[src/rtl/pe_ld_fc_pkg.sv]
// Shared defaults for the PE load flow-control slice: channel count, data width,
// response FIFO depth and stall counter width.
package pe_ld_fc_pkg;
  localparam int N_CH_DEF       = 2;
  localparam int DATA_W_DEF     = 32;
  localparam int FIFO_DEPTH_DEF = 2;
  localparam int STALL_W_DEF    = 8;
  localparam int PTR_W          = $clog2(FIFO_DEPTH_DEF);
endpackage

[src/rtl/pe_ld_ch_fifo.sv]
// First-word-fall-through response FIFO for one load channel. Pushes while full
// and pops while empty are ignored; the head reads as zero when empty.
module pe_ld_ch_fifo
  import pe_ld_fc_pkg::*;
#(
  parameter int DATA_W     = DATA_W_DEF,
  parameter int FIFO_DEPTH = FIFO_DEPTH_DEF
) (
  input  logic              clk,
  input  logic              rst,
  input  logic              push,
  input  logic [DATA_W-1:0] push_data,
  input  logic              pop,
  output logic [DATA_W-1:0] head_data,
  output logic              empty,
  output logic              full
);
  localparam int PW = $clog2(FIFO_DEPTH);

  logic [DATA_W-1:0] mem [FIFO_DEPTH];
  logic [PW-1:0]     wr_ptr;
  logic [PW-1:0]     rd_ptr;
  logic [PW:0]       cnt;
  logic              do_push;
  logic              do_pop;

  assign full      = (cnt == (PW+1)'(FIFO_DEPTH));
  assign empty     = (cnt == '0);
  assign do_push   = push & ~full & ~rst;
  assign do_pop    = pop & ~empty & ~rst;
  assign head_data = empty ? '0 : mem[rd_ptr];

  // Pointers wrap naturally because the depth is a power of two.
  always_ff @(posedge clk) begin
    if (rst) begin
      wr_ptr <= '0;
      rd_ptr <= '0;
      cnt    <= '0;
    end else begin
      if (do_push) wr_ptr <= wr_ptr + 1'b1;
      if (do_pop)  rd_ptr <= rd_ptr + 1'b1;
      cnt <= cnt + (PW+1)'(do_push) - (PW+1)'(do_pop);
    end
  end

  // Storage carries no reset; the empty flag masks stale entries.
  always_ff @(posedge clk) begin
    if (do_push) mem[wr_ptr] <= push_data;
  end

  a_cnt_bound: assert property (@(posedge clk) disable iff (rst)
    cnt <= (PW+1)'(FIFO_DEPTH));
endmodule

[src/rtl/pe_func_unit_ld_flow_ctrl_mc.sv]
// Multi-channel load flow control: buffers early load responses per channel and
// releases the functional-unit register once every enabled channel has data.
module pe_func_unit_ld_flow_ctrl_mc
  import pe_ld_fc_pkg::*;
#(
  parameter int N_CH       = N_CH_DEF,
  parameter int DATA_W     = DATA_W_DEF,
  parameter int FIFO_DEPTH = FIFO_DEPTH_DEF,
  parameter int STALL_W    = STALL_W_DEF
) (
  input  logic                   clk,
  input  logic                   rst,
  input  logic [N_CH-1:0]        ifc_en,
  input  logic                   instr_done,
  output logic                   ifc_unblocked,
  output logic                   reg_en,
  output logic [N_CH-1:0]        func_unit_rdy,
  input  logic [N_CH-1:0]        mem_vld,
  input  logic [N_CH*DATA_W-1:0] mem_data,
  output logic [N_CH-1:0]        mem_rdy,
  output logic [N_CH*DATA_W-1:0] rd_data,
  output logic [STALL_W-1:0]     stall_cnt,
  output logic                   ovf_err
);
  logic [N_CH-1:0] empty;
  logic [N_CH-1:0] full;
  logic [N_CH-1:0] ch_ok;
  logic [N_CH-1:0] push;
  logic            any_en;
  logic            blocked;

  // Ready is conservative: a same-cycle pop never opens a slot for a push.
  assign mem_rdy = ~full;
  assign push    = mem_vld & mem_rdy;

  for (genvar c = 0; c < N_CH; c++) begin : g_ch
    pe_ld_ch_fifo #(
      .DATA_W    (DATA_W),
      .FIFO_DEPTH(FIFO_DEPTH)
    ) u_fifo (
      .clk      (clk),
      .rst      (rst),
      .push     (push[c]),
      .push_data(mem_data[c*DATA_W +: DATA_W]),
      .pop      (func_unit_rdy[c]),
      .head_data(rd_data[c*DATA_W +: DATA_W]),
      .empty    (empty[c]),
      .full     (full[c])
    );
  end

  assign ch_ok         = ~ifc_en | ~empty;
  assign ifc_unblocked = &ch_ok;
  assign any_en        = |ifc_en;
  assign reg_en        = ~rst & any_en & instr_done & ifc_unblocked;
  assign func_unit_rdy = {N_CH{reg_en}} & ifc_en;
  assign blocked       = ~rst & any_en & instr_done & ~ifc_unblocked;

  always_ff @(posedge clk) begin
    if (rst) begin
      stall_cnt <= '0;
    end else if (reg_en) begin
      stall_cnt <= '0;
    end else if (blocked && (stall_cnt != '1)) begin
      stall_cnt <= stall_cnt + 1'b1;
    end
  end

  always_ff @(posedge clk) begin
    if (rst) begin
      ovf_err <= 1'b0;
    end else if (|(mem_vld & full)) begin
      ovf_err <= 1'b1;
    end
  end

  a_reg_en_unblk: assert property (@(posedge clk) disable iff (rst)
    reg_en |-> ifc_unblocked);
  a_pop_nonempty: assert property (@(posedge clk) disable iff (rst)
    (func_unit_rdy & empty) == '0);
  a_no_en_no_reg: assert property (@(posedge clk) disable iff (rst)
    (ifc_en == '0) |-> !reg_en);
endmodule

[config.mk]
export PLATFORM = asap7
export DESIGN_NAME = pe_func_unit_ld_flow_ctrl_mc
export DESIGN_NICKNAME = d
export VERILOG_FILES = /design/src/rtl/pe_ld_fc_pkg.sv /design/src/rtl/pe_ld_ch_fifo.sv /design/src/rtl/pe_func_unit_ld_flow_ctrl_mc.sv
export SDC_FILE = /design/constraint.sdc
export NUM_CORES = 1
export LEC_CHECK = 0
export ABC_CLOCK_PERIOD_IN_PS = 330
export BUFFER_PORTS_ARGS = -buffer_cell BUFx3_ASAP7_75t_R
export CAP_MARGIN = 10
export CORE_MARGIN = 1
export CORE_UTILIZATION = 40
export CORNER = TC
export DETAILED_ROUTE_END_ITERATION = 10
export PLACE_DENSITY_LB_ADDON = 0.1
export SLEW_MARGIN = 20
export SYNTH_ARGS = -nofsm -noshare
export SYNTH_HDL_FRONTEND = slang
export SYNTH_SLANG_ARGS = --single-unit
[constraint.sdc]
# times in ps, capacitances in fF
create_clock -name clk -period 330 [get_ports clk]
set_input_delay 82.5 -clock clk [delete_from_list [all_inputs] [get_ports clk]]
set_output_delay 82.5 -clock clk [all_outputs]
set_load 3 [all_outputs]
==> summary.md, run 1 <==
| Metric | Value |
|---|---|
| Max Cap Viol | 0 |
| CP Capture Point | rd_data[45] |
| Post-synthesis compound-gate area fraction | 30.2% |
| Placed Instance Area | 115 µm² |
| Worst Slack Setup Final | -21.8 ps |
| Clock root cell | BUFx4 |
| Crit start category | register |
| Grt ovf | 0 |
| Commonest cells after routing, fill and taps aside | DFFHQNx1, BUFx3, BUFx6f |
| Core Box Area | 248 µm² |
| Initial DRC Count | 146 |
| P_sw | 0.530 mW |
| Vias per inst | 7.25 |
| Final Cycle Share | 107% |
| Skew-Pair Late Insertion Delay | 82 ps |
| First-pass GRT wire length | 3.70 mm |
| Sequential power share | 45.7% |
| Min Clock Period, post-route | 352 ps |
| Synth top area cells | DFFHQNx1, OA211x2, AOI21x1, OA21x2, AO21x1 |
| PD cells | 14300 mW/mm² |
| # placed instances | 990 |
| Non-Filler Cell Area, Final | 129 µm² |
| Post-synthesis adder-cell area fraction | 0% |
| Area delta synth->final | 27.2% |
| Post-synth top area cell | DFFHQNx1 |
| Pleak | 132 nW |
| Failing checks | negative setup slack |
| Crit. End Element | output port |
| Reg-to-Reg End | g_ch[1].u_fifo.mem[0][15]$_DFFE_PP_ |
| #FFs+latches synth | 147 |
| IO Count | 150 |
| Crit Path Max Fanout | 16 |
| Maximum clock frequency | 2840 MHz |
| Cell Area, Synth | 101 µm² |
| Post-synth top flop | DFFHQNx1 |
| R2R Setup Slk | 25 ps |
| Dominant combinational cell family by area after synthesis | compound AO/OA/AOI/OAI gates |
| Sink Count | 147 |
| 1st-pass router iterations | 4 |
| Setup Viol. Count Final | 68 |
| Antenna cells | 0 |
| Most common cell after layout, fill and taps aside | DFFHQNx1 |
| Starting Density | 40.8% |
| P_int | 1.31 mW |
| Mapped Cells | 776 |
| Dpl hpwl | 1.48 mm |
| Post-synthesis xor/xnor area fraction | 0.981% |
| Status | finished, violations left |
| Clock transition at path regs | 19 ps |
| TritonCTS Buffers | 17 |
| Clock Skews | 5.08 ps |
| Layout cell share with drive strength beyond 1 | 44.2% |
| Distinct cells, synth | 33 |
| Simple-Gate Fraction of Synth Area | 17.4% |
| Syn_nets | 847 |
| Depth of the worst register-to-register path | 7 |
| DR DRC count | 0 |
| Hold Path Class | input port to register |
| Total GRT Usage | 8.92% |
| Async S/R FF share, synth | 0% |
| Ys Warns | 1 |
| Net Sw Frac | 28.8% |
| NumNets Final | 991 |
| Largest net degree at the start of global routing | 56 |
| Vias in the first global route | 7368 |
| CTS tree | built |
| RSZ-0062 raised after global routing | yes |
| Critical path start-end classification | register to output port |
| Critical Path AT | 269 ps |
| Core Rows | 58 |
| Via count | 7585 |
| Mean area per synthesized cell | 0.130 µm² |
| Longest Clk Path Bufs | 2 |
| Die area | 320 µm² |
| Height of the die | 17.9 µm |
| Maximum VDD drop | 0.00506 V |
| Pins Over Slew Limit | 0 |
| Critical Path Source | g_ch[1].u_fifo.cnt[1]$_SDFF_PP0_ |
| Worst EP required | 248 ps |
| Antenna Nets Post-Route | 0 |
| Port Buf Inserts | 149 |
| Top-area cell type share of the netlist area | 42.4% |
| Clk pwr share | 24.9% |
| Reg2reg start | g_ch[1].u_fifo.cnt[0]$_SDFF_PP0_ |
| Htree depth | 4 |
| Hold-fix buffers at CTS | 0 |
| Avg WL per Cell | 2.29 µm |
| Finished Layout Cells | 1046 |
| Wirelength, routed | 2.40 mm |
| Worst slew margin | 49.9% |
| GP Congestion | 0.518 |
| Comb pwr share | 29.4% |
| Seq/Total Area, Yosys | 42.4% |
| Final Hold Viols | 0 |
| Die W | 17.9 µm |
| Worst-Margin Slew | 160 ps |
sequential cells by signal (all words and copies together), names as in the netlist, named ones only:
signal	flops
g_ch.u_fifo.wr_ptr	2
g_ch.u_fifo.rd_ptr	2
g_ch.u_fifo.mem	128
ovf_err	1
stall_cnt	8
g_ch.u_fifo.cnt	4
logic make-up (layout without fill, tap and decap cells):
family	after synthesis	count (layout)
buf+inv	153	307
compound gates	282	282
simple gates	188	188
xor+xnor	6	6
flops	147	147
critical path, cell delays in order, from the launching register on:
cell and delay [ps]:
DFFHQNx2 73, NAND2x2 30, BUFx6f 29, OA211x2 32, BUFx6f 18
area by class of cell:
class	instances	area, µm²
inverter	82	3.66
clock inverter	11	1.20
multi-input combinational	476	49.7
sequential	147	43.0
tap	116	3.38
fill	1250	119
timing repair buffer	196	24.0
clock buffer	18	3.57
through the flow:
stage / TNS, ps / power (mW) / utilization [%] / hold slack, ps / worst slack [ps]
detailed placement: 0 / 1.34 / 46.3 / 64.6 / 18.6
CTS: -1479 / 1.84 / 51.2 / 16.5 / -26.7
finish: -1166 / 1.84 / 51.9 / 17.8 / -21.8
global route: -1909 / 1.89 / 51.9 / 12.9 / -32.6
floorplan: 0 / 1.23 / - / 60.0 / 42.1
global placement: 0 / 1.32 / 46.3 / 63.0 / 19.4
power by group through the flow:
stage               sequential (mW)  combinational [mW]  clock (mW)
floorplan                     0.844               0.387           0
detailed placement            0.855               0.480           0
global route                  0.845               0.564       0.479
global placement              0.853               0.471           0
CTS                           0.839               0.535       0.465
finish                        0.838               0.539       0.458
cells in the mapped netlist (all sizes together), types with 3 or more instances:
master	count
DFFHQN	147
INV	82
AO21	72
BUF	71
NAND2	71
OR3	70
OA21	68
OA211	67
AOI21	66
AND2	10
NOR2	10
AND3	9
OR4	6
XNOR2	4
AND5	3
AOI211	3
OR2	3
how the worst min path moves through the flow:
stage,startpoint,slack (ps),to,depth (start not counted)
floorplan,stall_cnt[6]$_SDFFE_PP0P_,60,stall_cnt[6]$_SDFFE_PP0P_,1
global placement,stall_cnt[6]$_SDFFE_PP0P_,63,stall_cnt[6]$_SDFFE_PP0P_,1
detailed placement,stall_cnt[6]$_SDFFE_PP0P_,65,stall_cnt[6]$_SDFFE_PP0P_,1
CTS,mem_data[26],16,g_ch[0].u_fifo.mem[0][26]$_DFFE_PP_,2
global route,mem_data[58],13,g_ch[1].u_fifo.mem[0][26]$_DFFE_PP_,2
finish,mem_data[58],18,g_ch[1].u_fifo.mem[0][26]$_DFFE_PP_,2
repair_timing:
item,CTS,global route
resized for setup,99,23
gates cloned,8,2
setup buffers,14,6
endpoints found under the setup margin,68,69
pin swaps,16,13
per-layer routing:
layer / track usage, % / routed length, µm / vias up / share of wire (%)
M3: 17.2 / 1120 / 388 / 47
M4: 2.39 / 176 / 104 / 7.3
M1: - / - / 2938 / -
M2: 21.1 / 996 / 4155 / 42
M7: 0 / 0 / - / 0
M5: 2.88 / 103 / 0 / 4.3
M6: 0 / 0 / 0 / 0
(Power assumes the default switching activity.)
==> run 2, diff against run 1 <==
--- a/config.mk
+++ b/config.mk
@@ -16,4 +16,6 @@
 export SLEW_MARGIN = 20
 export SYNTH_ARGS = -nofsm -noshare
 export SYNTH_HDL_FRONTEND = slang
+export SYNTH_HIERARCHICAL = 1
+export SYNTH_MINIMUM_KEEP_SIZE = 0
 export SYNTH_SLANG_ARGS = --single-unit
==> summary.md, run 2 <==
| Metric | Value |
|---|---|
| Clock Skews | 4.83 ps (-0.248 ps) |
| Multi-input gate area | 46.5 µm² (-6.5%) |
| Maximum clock frequency | 2600 MHz (-8.6%) |
| Post-synth top area cell | DFFHQNx1 |
| P_int | 1.55 mW (+19%) |
| Setup slack at placement | 24.1 ps (+5.52 ps) |
| Sink Count | 147 (unchanged) |
| Placed Instance Area | 115 µm² (+0.51%) |
| Clk pwr share | 27.8% (+2.9 points) |
| Via count | 7548 (-0.49%) |
| Final Hold Viols | 0 (unchanged) |
| Vias in the first global route | 6934 (-5.9%) |
| Final Cycle Share | 117% (+10 points) |
| Antenna Nets Post-Route | 0 (unchanged) |
| Vias per inst | 6.81 (-6.1%) |
| Hold Path Class | input port to register |
| Most common library cells after synthesis | INVx1, DFFHQNx1, AND3x1 |
| Height of the die | 17.9 µm (+0.17%) |
| Largest Register | g_ch.u_fifo/mem |
| Count leader, synth | INVx1 |
| Hold path start | rst |
| Critical path buffer and inverter count | 2 (unchanged) |
| Dpl hpwl | 1.38 mm (-7.1%) |
| Reg2reg start | g_ch[1].u_fifo/cnt[0]$_SDFF_PP0_ |
| Critical-path cell list | BUFx16f, OA211x2, BUFx6f |
| Core Box Area | 249 µm² (+0.34%) |
| # fillers | 1358 (+8.6%) |
| Layout cell share with drive strength beyond 1 | 45.2% (+0.97 points) |
| Non-Filler Cell Area, Final | 128 µm² (-0.35%) |
| Distinct cells, synth | 30 (-9.1%) |
| Total GRT Usage | 8.00% (-0.91 points) |
| Largest net degree at the start of global routing | 65 (+16%) |
| 1st-pass router iterations | 3 (-1) |
| Seq/Total Area, Yosys | 42.3% (-0.16 points) |
| Pleak | 134 nW (+2.1%) |
| Clock root cell | BUFx4 |
| Failing checks | negative setup slack |
| R2R Setup Slk | 10 ps (-15 ps) |
| Htree depth | 4 (unchanged) |
| Die W | 17.9 µm (+0.17%) |
| Area delta synth->final | 26.2% |
| Critical path start-end classification | register to output port |
| Max Cap Viol | 0 (unchanged) |
| Net Sw Frac | 27.3% (-1.5 points) |
| Most common cell after layout, fill and taps aside | INVx1 |
| Setup TNS | -2017 ps (-851 ps) |
| Hold-fix buffers at CTS | 0 (unchanged) |
| Comb pwr share | 29.8% (+0.4 points) |
| Commonest cells after routing, fill and taps aside | INVx1, DFFHQNx1, AND3x1 |
| Initial DRC Count | 219 (+50%) |
| Maximum VDD drop | 0.00537 V (+6.2%) |
| Crit path max-delay family | flip-flops |
| PD cells | 16700 mW/mm² (+17%) |
| Mean area per synthesized cell | 0.121 µm² (-6.9%) |
| Min Clock Period, post-route | 385 ps (+33.0 ps) |
| Worst-Margin Slew | 135 ps (-25.1 ps) |
| Grt ovf | 0 (unchanged) |
| IO Count | 150 (unchanged) |
| Wirelength, routed | 2.20 mm (-8.3%) |
| P_sw | 0.583 mW (+10%) |
| Post-synth top flop | DFFHQNx1 |
| Reg-to-Reg End | g_ch[1].u_fifo/mem[1][10]$_DFFE_PP_ |
| Skew-Pair Late Insertion Delay | 83 ps (about the same) |
| Slowest CP cell | DFFHQNx2 |
| Max reg flops | 128 (unchanged) |
| Worst slew margin | 57.7% (+7.8 points) |
| Async S/R FF share, synth | 0% (unchanged) |
| Pins Over Slew Limit | 0 (unchanged) |
| GP Congestion | 0.524 (+1.2%) |
| Hold depth | 2 (unchanged) |
| Syn_nets | 908 (+7.2%) |
| First-pass GRT wire length | 3.35 mm (-9.6%) |
| Core Rows | 58 (unchanged) |
| Starting Density | 40.8% (about the same) |
| Critical Path AT | 302 ps (+33 ps) |
| Hold Worst Slack | 18.4 ps (+0.592 ps) |
| Sequential power share | 42.4% (-3.3 points) |
| Max incr delay on CP | 65 ps (-9 ps) |
| NumNets Final | 1050 (+6.0%) |
| Worst Hold Path EP | stall_cnt[7]$_SDFFE_PP0P_ |
| Synth top area cells | DFFHQNx1, AO21x2, AND3x1, OA211x2, INVx1 |
| Worst EP required | 248 ps (about the same) |
| Worst Slack Setup Final | -54.9 ps (-33.0 ps) |
| Crit start category | register |
| RSZ-0062 raised after global routing | yes |
| Mapped Cells | 837 (+7.9%) |
| Die area | 321 µm² (+0.34%) |
| DR DRC count | 0 (unchanged) |
| Longest Clk Path Bufs | 2 (unchanged) |
| CTS tree | built |
| Setup Viol. Count Final | 68 (unchanged) |
| Port Buf Inserts | 149 (unchanged) |
| Reg area | 42.9 µm² (-0.14%) |
| TritonCTS Buffers | 17 (unchanged) |
| Antenna cells | 0 (unchanged) |
| #FFs+latches synth | 147 (unchanged) |
| Depth of the worst register-to-register path | 9 (+2) |
| Top-area cell type share of the netlist area | 42.3% (-0.16 points) |
| Cell Area, Synth | 101 µm² (+0.38%) |
| Crit Path Max Fanout | 64 (+48) |
| Crit. End Element | output port |
| Status | finished, violations left |
| Avg WL per Cell | 1.98 µm (-13%) |
| Largest registers | g_ch.u_fifo/mem: 128 flops, stall_cnt: 8 flops, g_ch.u_fifo/cnt: 4 flops |
| Clock transition at path regs | 17 ps (-2 ps) |
| Ys Warns | 34 (+33) |
-- run 2: cell count changes after synthesis, moves of 4 or more --
| cell | delta |
|---|---|
| INVx1 | +73 |
| AOI21x1 | -64 |
| BUFx6f | +12 |
| AO21x1 | -57 |
| OA21x2 | -57 |
| AND3x1 | +130 |
| OA211x2 | +4 |
| NAND2x1 | +4 |
| OR3x1 | -63 |
| BUFx3 | -7 |
| OR4x1 | -4 |
| AO21x2 | +121 |
| BUFx2 | -14 |
-- run 2: kinds of logic (layout without fill, tap and decap cells) --
| family | Yosys count | in the layout | share of synthesized area, % |
|---|---|---|---|
| DFF | 147 | 147 | 42.3 |
| xor gates and xnor gates | 2 | 2 | 0.316 |
| AOI/OAI and AO/OA | 225 | 225 | 23.7 |
| and+or+nand+nor | 246 | 246 | 21.5 |
| buffers and inverters | 217 | 372 | 12.2 |
-- run 2: how the worst max path moves through the flow --
stage / from / endpoint / slack [ps] / depth (start not counted)
6_report: register / rd_data[4] / -55 / 3
5_1_grt: g_ch[0].u_fifo/cnt[1]$_SDFF_PP0_ / func_unit_rdy[1] / -44 / 7
4_1_cts: g_ch[1].u_fifo/cnt[1]$_SDFF_PP0_ / rd_data[34] / -35 / 5
3_5_place_dp: ifc_en[0] / func_unit_rdy[1] / 24 / 6
3_3_place_gp: ifc_en[1] / func_unit_rdy[1] / 24 / 6
2_1_floorplan: g_ch[1].u_fifo/cnt[1]$_SDFF_PP0_ / g_ch[0].u_fifo/cnt[0]$_SDFF_PP0_ / 0.8 / 10
-- run 2: power by group through the flow --
stage          clock network [mW]  logic (mW)  registers, mW
4_1_cts                     0.600       0.615          0.905
3_3_place_gp                    0       0.587          0.923
2_1_floorplan                   0       0.480          0.918
3_5_place_dp                    0       0.587          0.924
6_report                    0.594       0.636          0.904
5_1_grt                     0.617       0.669          0.912
-- run 2: cell type report --
type / count / area share (%)
Timing Repair Buffer: 183 / 16.9
Clock inverter: 8 / 0.979
Inverter: 157 / 5.47
Multi-Input combinational cell: 473 / 36.3
Tap cell: 116 / 2.64
Clock buffer: 24 / 4.24
Sequential cell: 147 / 33.5
-- run 2: worst register-to-register path: stages (launching register included) --
cell and delay (ps):
DFFHQNx1 62, BUFx3 24, BUFx4f 19, AND2x4 21
INVx2 9, AND2x2 28, OA211x2 50, NAND2x1 19
BUFx6f 35, AO21x2 40
-- run 2: timing repair --
item,CTS,global route
resized for setup,43,51
pin swaps,4,9
endpoints found under the setup margin,68,74
cloned,0,2
setup buffers,6,4
-- run 2: routing by layer --
| layer | GRT usage (%) | wire length (µm) |
|---|---|---|
| M2 | 18.7 | 901 |
| M3 | 14.7 | 1010 |
| M4 | 2.93 | 192 |
| M5 | 3.02 | 94 |
| M6 | 0 | 0 |
| M7 | 0 | 0 |
-- run 2: through the flow --
stage          instances  total power, mW  utilization, %
3_5_place_dp        1064             1.51            46.3
3_3_place_gp        1064             1.51            46.3
4_1_cts             1102             2.12            50.2
5_1_grt             1108             2.20            51.5
2_1_floorplan        837             1.40               -
6_report            1108             2.13            51.5
==> run 3, diff against run 2 <==
--- a/config.mk
+++ b/config.mk
@@ -9,7 +9,7 @@
 export BUFFER_PORTS_ARGS = -buffer_cell BUFx3_ASAP7_75t_R
 export CAP_MARGIN = 10
 export CORE_MARGIN = 1
-export CORE_UTILIZATION = 40
+export CORE_UTILIZATION = 56
 export CORNER = TC
 export DETAILED_ROUTE_END_ITERATION = 10
 export PLACE_DENSITY_LB_ADDON = 0.1
==> summary.md, run 3 (synthesis results as in run 2) <==
| Metric | Value |
|---|---|
| Min Clock Period, post-route | 379 ps (-5.49 ps) |
| Status | finished, violations left |
| Largest net degree at the start of global routing | 65 (unchanged) |
| Die W | 15.5 µm (-14%) |
| Most common cell after layout, fill and taps aside | INVx1 |
| Max reg flops | 128 (unchanged) |
| Height of the die | 15.5 µm (-14%) |
| Max incr delay on CP | 64 ps (about the same) |
| Clock transition at path regs | 15 ps (-2 ps) |
| CTS tree | built |
| Sink Count | 147 (unchanged) |
| Antenna cells | 0 (unchanged) |
| Htree depth | 4 (unchanged) |
| Core Rows | 49 (-16%) |
| Wirelength, routed | 2.12 mm (-3.5%) |
| Pleak | 131 nW (-2.4%) |
| Layout cell share with drive strength beyond 1 | 44.9% (-0.22 points) |
| PD cells | 16600 mW/mm² (-0.43%) |
| Crit Path Max Fanout | 64 (unchanged) |
| Largest registers | g_ch.u_fifo/mem: 128 flops, stall_cnt: 8 flops, g_ch.u_fifo/cnt: 4 flops |
| Port Buf Inserts | 149 (unchanged) |
| IO Count | 150 (unchanged) |
| Final Hold Viols | 0 (unchanged) |
| Critical path buffer and inverter count | 2 (unchanged) |
| Maximum clock frequency | 2640 MHz (+1.4%) |
| Clock root cell | BUFx4 |
| Pins Over Slew Limit | 0 (unchanged) |
| Vias per inst | 7.02 (+3.1%) |
| Crit start category | register |
| Die area | 239 µm² (-26%) |
| Largest Register | g_ch.u_fifo/mem |
| Hold Path Class | input port to register |
| Worst-Margin Slew | 124 ps (-11.1 ps) |
| Dpl hpwl | 1.43 mm (+3.3%) |
| Longest Clk Path Bufs | 2 (unchanged) |
| Skew-Pair Late Insertion Delay | 83 ps (about the same) |
| TritonCTS Buffers | 17 (unchanged) |
| Area delta synth->final | 23.9% |
| Failing checks | negative setup slack |
| GP Congestion | 0.539 (+2.9%) |
| 1st-pass router iterations | 4 (+1) |
| Setup slack at placement | 18.0 ps (-6.17 ps) |
| Slowest CP cell | DFFHQNx2 |
| Max Cap Viol | 0 (unchanged) |
| Grt ovf | 0 (unchanged) |
| First-pass GRT wire length | 3.43 mm (+2.5%) |
| Commonest cells after routing, fill and taps aside | INVx1, DFFHQNx1, AND3x1 |
| Core Box Area | 177 µm² (-29%) |
| Avg WL per Cell | 1.95 µm (-1.6%) |
| Worst slew margin | 61.2% (+3.5 points) |
| Setup Viol. Count Final | 68 (unchanged) |
| Critical Path AT | 297 ps (-5 ps) |
| Critical-path cell list | BUFx16f, OA211x2, BUFx6f |
| Critical path start-end classification | register to output port |
| Final Cycle Share | 115% (-1.7 points) |
| Via count | 7627 (+1.0%) |
| Initial DRC Count | 256 (+17%) |
| Crit path max-delay family | flip-flops |
| Worst EP required | 248 ps (about the same) |
| Crit. End Element | output port |
| Total GRT Usage | 10.7% (+2.7 points) |
| NumNets Final | 1049 (-0.095%) |
| Clock Skews | 5.13 ps (+0.305 ps) |
| Worst Slack Setup Final | -49.4 ps (+5.49 ps) |
| Finished Layout Cells | 1086 (-2.0%) |
| Maximum VDD drop | 0.00489 V (-9.0%) |
| RSZ-0062 raised after global routing | yes |
| # placed instances | 1047 (-1.6%) |
| DR DRC count | 0 (unchanged) |
| Vias in the first global route | 7499 (+8.1%) |
| Antenna Nets Post-Route | 0 (unchanged) |
| Starting Density | 57.2% (+16 points) |
[run 3: changes by cell type in the layout (fill, tap and decap cells not counted), moves of 2 or more]
| cell | before | now |
|---|---|---|
| BUFx24 | 4 | 2 |
| BUFx16f | 3 | 1 |
| INVx5 | 3 | 0 |
| BUFx12f | 4 | 2 |
| INVx3 | 1 | 3 |
| BUFx4f | 3 | 5 |
| BUFx10 | 16 | 21 |
| CKINVDCx5p33 | 2 | 0 |
[run 3: final cells by class]
type                       instances  area [µm²]
clock buffer                      25        5.29
clock inverter                     4       0.335
fill                             887        51.5
inverter                         157        7.00
multi-input combinational        473        46.5
sequential                       147        42.9
tap                               98        2.86
timing repair buffer             182        20.8
[run 3: where the power goes]
group	total, mW	switching, mW	internal [mW]
Clock	0.541	0.202	0.339
Combinational	0.637	0.280	0.357
Sequential	0.907	0.0760	0.831
Total	2.08	0.558	1.53
[run 3: repair_timing]
item,in CTS,in global routing
pin swaps,4,2
hold buffers,0,0
gates resized for setup,47,43
endpoints found under the setup margin,68,128
setup buffers,8,2
[run 3: stage by stage]
| stage | power (mW) | cell area [µm²] | util [%] | TNS, ps | hold slack (ps) |
|---|---|---|---|---|---|
| 3_5_place_dp | 1.51 | 115 | 64.6 | 0 | 64.7 |
| 4_1_cts | 2.07 | 123 | 69.5 | -1533 | 18.0 |
| 6_report | 2.08 | 126 | 70.9 | -1871 | 21.5 |
| 2_1_floorplan | 1.40 | 102 | - | 0 | 58.7 |
| 3_3_place_gp | 1.50 | 115 | 64.6 | 0 | 64.0 |
| 5_1_grt | 2.14 | 126 | 70.9 | -2182 | 16.1 |
[run 3: path summary, 6_finish.rpt]
check | slack [ps] | endpoint | from | depth (start not counted)
max reg2reg | 10 | g_ch[0].u_fifo/mem[0][21]$_DFFE_PP_ | g_ch[0].u_fifo/cnt[0]$_SDFF_PP0_ | 8
min | 21 | stall_cnt[7]$_SDFFE_PP0P_ | rst | 2
min reg2reg | 65 | stall_cnt[7]$_SDFFE_PP0P_ | stall_cnt[7]$_SDFFE_PP0P_ | 1
max | -49 | rd_data[50] | register | 3
[run 3: per-layer routing]
layer / track usage, % / up-vias / routed length, µm
M7: 0 / - / 0
M2: 23.7 / 4002 / 785
M3: 21.6 / 475 / 1040
M4: 3.44 / 100 / 203
M6: 0 / 0 / 0
M1: - / 3050 / -
M5: 3.71 / 0 / 88
[run 3: worst reg2reg max path: cells and delay by family (launching register included)]
kind                   cells  stage delay (ps)
flip-flops                 1               63
buffers and inverters      3               81
AND/OR/NAND/NOR            3               92
AO/OA/AOI/OAI              2               78
